==> config.mk <==
export PLATFORM = ihp-sg13g2
export DESIGN_NAME = demux2_stream
export DESIGN_NICKNAME = d
export VERILOG_FILES = /design/src/rtl/demux2_stream.sv
export SDC_FILE = /design/constraint.sdc
export NUM_CORES = 1
export LEC_CHECK = 0
export BUFFER_PORTS_ARGS = -buffer_cell sg13g2_buf_2
export CAP_MARGIN = 0
export CORE_MARGIN = 20
export CORE_UTILIZATION = 40
export DETAILED_ROUTE_END_ITERATION = 6
export SLEW_MARGIN = 20
export SYNTH_ARGS = -nofsm -noshare
export SYNTH_HDL_FRONTEND = slang
export SYNTH_SLANG_ARGS = --single-unit
==> constraint.sdc <==
create_clock -name Clk -period 1 [get_ports Clk]
set_input_delay 0.1 -clock Clk [delete_from_list [all_inputs] [get_ports Clk]]
set_output_delay 0.1 -clock Clk [all_outputs]
set_load 0.01 [all_outputs]
==> src/rtl/demux2_stream.sv <==
// 1-to-2 registered stream demultiplexer: each input beat is steered by Select into
// one of two independent FIFOs, so a stalled sink never blocks the other one.
module demux2_stream #(
    parameter int unsigned WIDTH = 32,
    parameter int unsigned DEPTH = 2
) (
    input  logic                     Clk,
    input  logic                     Reset,
    input  logic [WIDTH-1:0]         DataIn,
    input  logic                     Select,
    input  logic                     InValid,
    output logic                     InReady,
    output logic [WIDTH-1:0]         DataOutA,
    output logic                     ValidA,
    input  logic                     ReadyA,
    output logic [WIDTH-1:0]         DataOutB,
    output logic                     ValidB,
    input  logic                     ReadyB,
    output logic [$clog2(DEPTH):0]   CountA,
    output logic [$clog2(DEPTH):0]   CountB
);

    localparam int unsigned PW = $clog2(DEPTH);
    localparam int unsigned CW = PW + 1;
    localparam logic [CW-1:0] FULL = CW'(DEPTH);

    // Index 0 is output A, index 1 is output B.
    logic [1:0]                  push;
    logic [1:0]                  pop;
    logic [1:0]                  valid;
    logic [1:0]                  not_full;
    logic [1:0]                  sink_ready;
    logic [1:0][WIDTH-1:0]       head;
    logic [1:0][CW-1:0]          count;
    logic                        accept;

    // Readiness looks only at registered occupancy; a same-cycle pop never frees a slot.
    assign InReady    = !Reset && (Select ? not_full[1] : not_full[0]);
    assign accept     = InValid && InReady;
    assign push       = {accept && Select, accept && !Select};
    assign sink_ready = {ReadyB, ReadyA};
    assign pop        = valid & sink_ready;

    for (genvar g = 0; g < 2; g++) begin : g_fifo
        logic [WIDTH-1:0] mem_q [DEPTH];
        logic [PW-1:0]    wr_ptr_q;
        logic [PW-1:0]    rd_ptr_q;
        logic [CW-1:0]    count_q;
        logic [CW-1:0]    count_d;

        always_comb begin
            count_d = count_q;
            case ({push[g], pop[g]})
                2'b10:   count_d = count_q + CW'(1);
                2'b01:   count_d = count_q - CW'(1);
                default: count_d = count_q;
            endcase
        end

        always_ff @(posedge Clk) begin
            if (Reset) begin
                wr_ptr_q <= '0;
                rd_ptr_q <= '0;
                count_q  <= '0;
                // Clearing storage keeps the heads at zero until the first write.
                for (int unsigned i = 0; i < DEPTH; i++) begin
                    mem_q[i] <= '0;
                end
            end else begin
                if (push[g]) begin
                    mem_q[wr_ptr_q] <= DataIn;
                    wr_ptr_q        <= wr_ptr_q + PW'(1);
                end
                if (pop[g]) begin
                    rd_ptr_q <= rd_ptr_q + PW'(1);
                end
                count_q <= count_d;
            end
        end

        assign head[g]     = mem_q[rd_ptr_q];
        assign count[g]    = count_q;
        assign valid[g]    = count_q != '0;
        assign not_full[g] = count_q != FULL;
    end

    assign DataOutA = head[0];
    assign DataOutB = head[1];
    assign ValidA   = valid[0];
    assign ValidB   = valid[1];
    assign CountA   = count[0];
    assign CountB   = count[1];

`ifndef SYNTHESIS
    always @(posedge Clk) begin
        if (!Reset && InValid) begin
            assert (!$isunknown(Select));
        end
    end
`endif

endmodule
==> metrics.yaml, run 1 <==
required_ps: 900
ys_types: 26
final_area_mm2: 0.0177
first_iter_violations: 132
die_h_um: 217
track_usage: 0.0703
dp_hpwl_mm: 18.0
grt_pass1_vias: 5493
clk_latency_ps: 370
wire_per_inst_um: 25.6
metal2_length_mm: 13.9
worst_slack_ps: -123
finalHoldViolations: 0
rsz0062_at_grt: "yes"
placed_area_mm2: 0.0149
crit_family: "buffers and inverters"
crit_buf_inv: 3
vias_per_cell: 5.20
cts_buffers: 49
num_rows: 46
port_buffers: 108
fin_total_pwr_uw: 15800
highest_layer: "Metal4"
max_slew_margin: 0.930
drtPass1Iterations: 4
grt_max_degree: 17
taps: 0
drv_slew: 0
crit_chain: "buf_8 -> buf_16 -> mux2_1 -> buf_2"
yosys_warnings: 1
holdWs_ps: 165
metal4_length_um: 247
die_w_um: 217
synth_top_flop_cell: "dfrbpq_1"
drtAntennaViolNets: 0
skew_ps: 6.06
clock-sinks: 138
yosysSeqAreaShare: 0.539
routed-wl-metal3_mm: 10.2
synthCells: 564
clock.fmax_mhz: 891
hp-class: "in2reg"
setup.worst_path.start_class: "register"
critical_path_class: "reg2out"
layout-drive-gt1-share: 0.232
tightest_slew_ps: 174
violations: "fanout limit, setup timing"
io_pins: 109
outcome: "finished with violations"
cts_tree: "built"
vias: 4948
syn-cell-area_mm2: 0.0125
core_mm2: 0.0307
cts.clk_slew.worst_paths_ps: 20
initial_core_util: 0.408
drc: 0
cp-end-kind: "primary output"
antenna_found_initial: 0
arrival_ps: 1020
setup_tns_ps: -6120
cts-root-buf: "buf_8"
slowest_delay_ps: 200
htreeDepth: 5
synthToLayoutAreaGrowth_pct: 41.3
wl_mm: 24.4
maxCapViolCount: 0
grt-ovfl-total: 0
vdd.ir_drop.worst_uv: 11700
fin_util: 0.577
fin_nets: 982
die_area_mm2: 0.0471
period_share: 1.12
drv_fanout: 1
fin_crit_ps: 1120
report.final.setup_viol: 64
cts.path.max_buffers: 3
cpMaxStageDelayCell: "dfrbpq_2"
ys_seq_elements: 138
grt_pass1_wl_mm: 38.1
cp_max_fo: 8
place.gp.congestion: 0.535
n_antenna_cell: 0
power.leakage_uw: 0.970
cellPowerDensity_mw_per_mm2: 891
avgSynthCellArea_um2: 22.2
final timing paths:
kind | end | from | depth (start not counted) | slack, ps
setup / recovery | DataOutB[4] | register | 4 | -120
setup reg to reg | g_fifo[1].mem_q[1][27]$_SDFFCE_PN0P_ | CountB[0]$_SDFFE_PP0P_ | 5 | 40
hold reg to reg | g_fifo[1].wr_ptr_q$_SDFFE_PP0P_ | g_fifo[1].wr_ptr_q$_SDFFE_PP0P_ | 2 | 330
hold / removal | CountB[0]$_SDFFE_PP0P_ | InValid | 5 | 170
what timing repair did:
action                                  in CTS  in global routing
pin swaps                                    2                  1
resized for setup                           31                 26
hold buffers                                34                  0
endpoints found under the setup margin      95                150
setup buffers                               11                 10
hold endpoints to repair                   132                  0
layout by cell type (no fill, tap or decap), types with 2 or more instances in the layout:
master,synthesis,final
a21oi_1,8,7
a22oi_1,2,2
buf_1,22,43
buf_16,0,28
buf_2,6,114
buf_4,6,9
buf_8,11,58
dfrbpq_1,138,135
dfrbpq_2,0,3
dlygate4sd3_1,0,34
inv_1,6,16
mux2_1,193,193
nand2_2,0,2
nand2b_1,3,3
nand2b_2,2,2
nand3_1,2,2
nand3b_1,3,3
nand4_1,3,3
nor2_1,8,6
nor2_2,0,2
nor2b_1,133,133
o21ai_1,6,6
tiehi,1,138
xor2_1,2,2
kinds of logic after synthesis:
| kind of cell | synth area share |
|---|---|
| other | 0.000579 |
| DFF | 0.539 |
| xor gates and xnor gates | 0.00231 |
| muxes | 0.279 |
| buffers and inverters | 0.0473 |
| and+or+nand+nor | 0.119 |
| AOI/OAI and AO/OA | 0.0129 |
cell usage after synthesis (2+ instances only):
| cell type | count | area, um^2 |
|---|---|---|
| inv_1 | 6 | 32.7 |
| nand3b_1 | 3 | 38.1 |
| buf_1 | 22 | 160 |
| nand2b_1 | 3 | 27.2 |
| buf_2 | 6 | 54.4 |
| xor2_1 | 2 | 29.0 |
| o21ai_1 | 6 | 54.4 |
| nand2b_2 | 2 | 29.0 |
| buf_4 | 6 | 87.1 |
| nand3_1 | 2 | 18.1 |
| mux2_1 | 193 | 3500 |
| nor2b_1 | 133 | 1210 |
| nor2_1 | 8 | 58.1 |
| a21oi_1 | 8 | 72.6 |
| nand2_1 | 3 | 21.8 |
| buf_8 | 11 | 259 |
| a22oi_1 | 2 | 21.7 |
| dfrbpq_1 | 138 | 6760 |
| nand4_1 | 3 | 32.7 |
report_power, final:
part	internal, uW	total, uW	switching (uW)
clock	4760	6770	2000
combinational	729	1220	492
sequential	7740	7810	65.3
worst min-delay path: stages:
cell,delay [ps]
buf_2,70
buf_1,110
and3_1,100
a21oi_1,50
a21oi_1,70
metal layers:
metal   GRT usage  vias to the layer above
Metal5          0                        -
Metal4  0.0000932                        0
Metal3      0.109                       46
Metal2      0.180                     2239
Metal1          -                     2663
flip-flops by register name (all words and copies together), names as in the netlist, named ones only:
register	cells
CountA	2
CountB	2
g_fifo.mem_q	128
g_fifo.rd_ptr_q	2
g_fifo.wr_ptr_q	2
through the flow:
step | instances | setup slack [ps]
after detailed placement | 838 | -123
after floorplan | 701 | 15.5
after CTS | 942 | -155
final | 952 | -123
after global placement | 837 | -91.5
after global routing | 952 | -204
area by class of cell:
type,count,area (um^2)
Multi-Input combinational cell,374,5200
Clock inverter,10,54.4
Timing Repair Buffer,237,3170
Tie cell,138,1000
Inverter,6,32.7
Sequential cell,138,6770
Clock buffer,49,1500
Fill cell,1560,13000
(Power assumes the default switching activity.)
==> inputs of run 2 (changes only) <==
Settings changed: ABC_AREA from default to 0, CORE_UTILIZATION 40 to 30, SLEW_MARGIN 20 to default.
==> run 2 against run 1 <==
The run still ends with fanout limit, setup timing unresolved. Sequential power about the same. Flip-flop and latch count stayed put. Worst setup slack worse by 29 ps. Register-to-register slack hardly changed. Die area rose by 27%. Clock-buffer cell count unchanged. Clock power is 1% higher. Combinational power grew 4%. Cell count is 0.32% lower. Sequential share of layout area fell by 0.28 points. First-iteration DRC count down 13%. Largest power group unchanged.
==> metrics.yaml, run 2 (synthesis results as in run 1) <==
outcome: "finished with violations"
violations: "fanout limit, setup timing"
rrSetupSlack_ps: 30  # about the same
cts_tree: "built"
seq_power_share: 0.491  # -0.003
cts.path.max_buffers: 3  # unchanged
top_register: "g_fifo.mem_q"
seq_area_mm2: 0.00677  # about the same
required_ps: 900  # about the same
die_area_mm2: 0.0598  # +27%
initial_core_util: 0.307  # -0.101
cts.clk_slew.worst_paths_ps: 30  # about the same
grt-ovfl-total: 0  # unchanged
stdcell_count: 949  # -0.32%
metal2_length_mm: 13.1  # -6.2%
clkPwrFrac: 0.430  # +0.002
hold_depth: 5  # unchanged
multi_input_area_mm2: 0.00520  # about the same
drv_fanout: 1  # unchanged
dp_cells: 835  # -0.36%
first_iter_violations: 115  # -13%
internal_power_uw: 13300  # +0.35%
power.leakage_uw: 1.59  # +63%
port_buffers: 108  # unchanged
place_ws_ps: -109  # +13.9 ps
cts-root-buf: "buf_8"
drtAntennaViolNets: 0  # unchanged
track_usage: 0.0555  # -0.0148
vdd.ir_drop.worst_uv: 11200  # -4.6%
holdWs_ps: 152  # -13.2 ps
wl_mm: 24.5  # +0.42%
tightest_slew_ps: 181  # +6.68 ps
dp_hpwl_mm: 17.9  # -0.50%
drc: 0  # unchanged
cp-end-kind: "primary output"
clk_latency_ps: 370  # about the same
critical_path_class: "reg2out"
finalHoldViolations: 0  # unchanged
hp-class: "in2reg"
fin_util: 0.437  # -0.140
setup.worst_path.start_class: "register"
worstRegToRegCells: 5  # unchanged
drtPass1Iterations: 4  # unchanged
worst_slack_ps: -151  # -28.5 ps
vias_per_cell: 5.05  # -2.9%
p_sw_uw: 2630  # +2.6%
core_mm2: 0.0409  # +33%
drv_slew: 0  # unchanged
n_antenna_cell: 0  # unchanged
p_comb_frac: 0.080  # +0.003
metal4_length_um: 57  # -77%
die_h_um: 244  # +13%
rsz0062_at_grt: "yes"
max_slew_margin: 0.928  # -0.00266
routed-wl-metal3_mm: 11.3  # +11%
clock-sinks: 138  # unchanged
cts_buffers: 49  # unchanged
period_share: 1.15  # +0.0285
die_w_um: 244  # +13%
final_cell_mix: "193 x mux2_1, 138 x tiehi, 134 x dfrbpq_1"
io_pins: 109  # unchanged
grt_max_degree: 17  # unchanged
maxCapViolCount: 0  # unchanged
largest_reg_flops: 128  # unchanged
cellPowerDensity_mw_per_mm2: 891  # about the same
cp_max_fo: 5  # -3
report.final.setup_viol: 64  # unchanged
antenna_found_initial: 0  # unchanged
layout-drive-gt1-share: 0.231  # -0.00137
place.gp.congestion: 0.493  # -7.9%
wire_per_inst_um: 25.8  # +0.74%
fin_crit_ps: 1150  # +28.5 ps
mostFrequentLayoutCell: "mux2_1"
nFillCells: 2399  # +54%
taps: 0  # unchanged
grt_pass1_vias: 5448  # -0.82%
htreeDepth: 5  # unchanged
synthToLayoutAreaGrowth_pct: 42.4
vias: 4788  # -3.2%
arrival_ps: 1050  # +30 ps
clock.fmax_mhz: 868  # -2.5%
num_rows: 53  # +15%
skew_ps: 3.35  # -2.70 ps
setup_tns_ps: -7120  # -1000 ps
swShare: 0.165  # +0.00306
fin_nets: 979  # -0.31%
grt_pass1_wl_mm: 37.2  # -2.5%
run 2: per-layer routing:
metal | track usage | share of wire
Metal3 | 0.0961 | 0.46
Metal5 | 0 | 0
Metal2 | 0.129 | 0.53
Metal4 | 0 | 0.0023
run 2: critical path: stages, from the launching register on:
cell and delay (ps):
dfrbpq_2 220, buf_8 110, buf_1 80, mux2_1 170, buf_2 90
run 2: layout make-up:
| type | instances | share of cell area |
|---|---|---|
| tie | 138 | 0.0561 |
| clock buffer | 49 | 0.0842 |
| multi-input combinational | 374 | 0.291 |
| inverter | 6 | 0.00183 |
| clock inverter | 10 | 0.00305 |
| sequential | 138 | 0.379 |
| timing repair buffer | 234 | 0.185 |
run 2: power groups by stage:
stage                     logic [uW]  clock network (uW)  registers (uW)
after floorplan                  645                   0            7840
after global placement          1040                   0            7860
after detailed placement        1040                   0            7860
after CTS                       1220                6940            7810
after global routing            1380                7210            7820
final                           1270                6840            7810
run 2: path summary, 6_finish.rpt:
path,to,from
hold reg to reg,g_fifo[1].wr_ptr_q$_SDFFE_PP0P_,g_fifo[1].wr_ptr_q$_SDFFE_PP0P_
setup reg to reg,g_fifo[1].mem_q[0][14]$_SDFFCE_PN0P_,CountB[0]$_SDFFE_PP0P_
hold / removal,CountB[0]$_SDFFE_PP0P_,InValid
setup / recovery,DataOutB[2],register
run 2: timing repair:
| action | CTS | global route |
|---|---|---|
| hold endpoints to repair | 132 | 0 |
| setup buffers | 6 | 15 |
| hold buffers | 34 | 0 |
| gates resized for setup | 35 | 27 |
| pin swaps | 2 | 2 |
| endpoints found under the setup margin | 71 | 124 |
run 2: stage by stage:
step / total power (uW) / cell area [um^2]
after floorplan: 8490 / 13500
after global routing: 16400 / 17900
final: 15900 / 17900
after detailed placement: 8900 / 15000
after global placement: 8890 / 15000
after CTS: 16000 / 17500
==> inputs of run 3 (changes only) <==
Settings changed: CTS_BUF_LIST from default to sg13g2_buf_8.
==> run 3 against run 2 <==
The flow still finishes with violations (fanout limit, setup timing). Utilization shrank 0.39 points. Critical path type unchanged. Largest cell class unchanged. Design area shrank 0.89%. Non-clock buffer count grew 2. Register-to-register slack lost 40 ps. Flip-flop and latch count is the same. Total power shrank 8.5%. Die area is the same. Combinational power is essentially flat. First-iteration DRC count grew 9.6%.
==> metrics.yaml, run 3 (synthesis results as in run 1) <==
vias_per_cell: 5.03  # -0.38%
grt_max_degree: 17  # unchanged
crit_buf_inv: 3  # unchanged
violations: "fanout limit, setup timing"
n_antenna_cell: 0  # unchanged
drv_slew: 0  # unchanged
hold_depth: 2  # -3
place.gp.congestion: 0.493  # unchanged
cts_tree: "built"
fin_total_pwr_uw: 14600  # -8.5%
top_register: "g_fifo.mem_q"
antenna_found_initial: 0  # unchanged
report.final.setup_viol: 68  # +6.3%
crit_chain: "buf_16 -> buf_1 -> mux2_1 -> buf_2"
core_mm2: 0.0409  # unchanged
nFillCells: 2406  # +0.29%
max_slew_margin: 0.925  # -0.00244
cts.clk_slew.worst_paths_ps: 30  # about the same
r2r_start: "CountB[0]$_SDFFE_PP0P_"
hp-class: "in2reg"
required_ps: 900  # about the same
grt_pass1_wl_mm: 36.8  # -0.91%
drv_fanout: 1  # unchanged
crit_family: "buffers and inverters"
worst_slack_ps: -87.0  # +64.5 ps
clock-sinks: 138  # unchanged
outcome: "finished with violations"
die_area_mm2: 0.0598  # unchanged
grt_pass1_vias: 5379  # -1.3%
fin_crit_ps: 1090  # -64.5 ps
drtPass1Iterations: 4  # unchanged
cp.depth: 4  # unchanged
htreeDepth: 5  # unchanged
track_usage: 0.0550  # -0.000423
grt-ovfl-total: 0  # unchanged
stdcell_count: 951  # +0.21%
initial_core_util: 0.307  # unchanged
dp_cells: 835  # unchanged
clock.fmax_mhz: 920  # +5.9%
synthToLayoutAreaGrowth_pct: 41.2
worstRegToRegCells: 6  # +1
multi_input_area_mm2: 0.00520  # unchanged
first_iter_violations: 126  # +9.6%
final_cell_mix: "193 x mux2_1, 138 x tiehi, 135 x dfrbpq_1"
layout-drive-gt1-share: 0.230  # -0.000485
maxCapViolCount: 0  # unchanged
setup.worst_path.start_class: "register"
fin_nets: 981  # +0.20%
finalHoldViolations: 0  # unchanged
skew_ps: 16.0  # +12.6 ps
tightest_slew_ps: 187  # +6.12 ps
vias: 4780  # -0.17%
largest_reg_flops: 128  # unchanged
rsz0062_at_grt: "yes"
cpMaxStageDelayCell: "dfrbpq_2"
drtAntennaViolNets: 0  # unchanged
io_pins: 109  # unchanged
worstReg2RegEnd: "g_fifo[1].mem_q[1][3]$_SDFFCE_PN0P_"
cts_buffers: 49  # unchanged
die_w_um: 244  # unchanged
cp-end-kind: "primary output"
cp_max_fo: 8  # +3
seq_area_mm2: 0.00677  # about the same
taps: 0  # unchanged
drc: 0  # unchanged
arrival_ps: 990  # -60 ps
vdd.ir_drop.worst_uv: 8130  # -27%
mostFrequentLayoutCell: "mux2_1"
port_buffers: 108  # unchanged
critical_path_class: "reg2out"
setup_tns_ps: -3380  # +3740 ps
num_rows: 53  # unchanged
clk_latency_ps: 310  # -60 ps
cts-root-buf: "buf_8"
crit_end: "DataOutB[29]"
rrSetupSlack_ps: -10  # -40 ps
slowest_delay_ps: 220  # about the same
wl_mm: 24.4  # -0.36%
power.leakage_uw: 1.59  # +0.28%
period_share: 1.09  # -0.0645
dp_hpwl_mm: 17.9  # unchanged
wire_per_inst_um: 25.6  # -0.57%
cellPowerDensity_mw_per_mm2: 822  # -7.7%
die_h_um: 244  # unchanged
cts.path.max_buffers: 3  # unchanged
[run 3: area by class of cell]
class / count / share of cell area
Clock inverter: 10 / 0.00307
Inverter: 6 / 0.00184
Clock buffer: 49 / 0.0653
Timing Repair Buffer: 236 / 0.197
Multi-Input combinational cell: 374 / 0.294
Sequential cell: 138 / 0.382
Tie cell: 138 / 0.0566
[run 3: layer usage]
layer | GRT usage | vias up | routed length [um]
Metal1 | - | 2655 | -
Metal2 | 0.127 | 2107 | 13000
Metal3 | 0.0956 | 18 | 11300
Metal4 | 0 | 0 | 60
Metal5 | 0 | - | 0
[run 3: worst min-delay path by stage]
stage	startpoint	end
floorplan	DataIn[0]	g_fifo[1].mem_q[1][0]$_SDFFCE_PN0P_
global placement	g_fifo[1].wr_ptr_q$_SDFFE_PP0P_	g_fifo[1].wr_ptr_q$_SDFFE_PP0P_
detailed placement	g_fifo[1].wr_ptr_q$_SDFFE_PP0P_	g_fifo[1].wr_ptr_q$_SDFFE_PP0P_
CTS	DataIn[15]	g_fifo[0].mem_q[1][15]$_SDFFCE_PN0P_
global route	DataIn[23]	g_fifo[1].mem_q[0][23]$_SDFFCE_PN0P_
finish	DataIn[30]	g_fifo[0].mem_q[1][30]$_SDFFCE_PN0P_
[run 3: power by group]
group / internal (uW) / switching [uW]
clock network: 3610 / 1850
logic: 788 / 501
registers: 7740 / 63.2
[run 3: metrics by stage]
stage                     hold WS [ps]  setup slack [ps]  utilization  instance area, um^2
after floorplan                    229              15.5            -                13500
after global placement             313              -112        0.366                15000
after detailed placement           312              -109        0.366                15000
after CTS                         1.26              -104        0.413                16900
after global routing             0.395              -209        0.433                17700
final                             28.0             -87.0        0.433                17700
[run 3: timing repair]
action | CTS | global route
cloned | 0 | 0
hold buffers | 21 | 10
pin swaps | 0 | 4
gates resized for setup | 28 | 46
setup endpoints to repair | 63 | 174
setup buffers | 5 | 22
endpoints found under the hold margin | 53 | 32
[run 3: worst register-to-register path, delay by kind of cell, from the launching register on]
kind / cells / stage delay, ps
mux: 1 / 150
flops: 1 / 180
buf+inv: 3 / 290
simple gates: 2 / 280
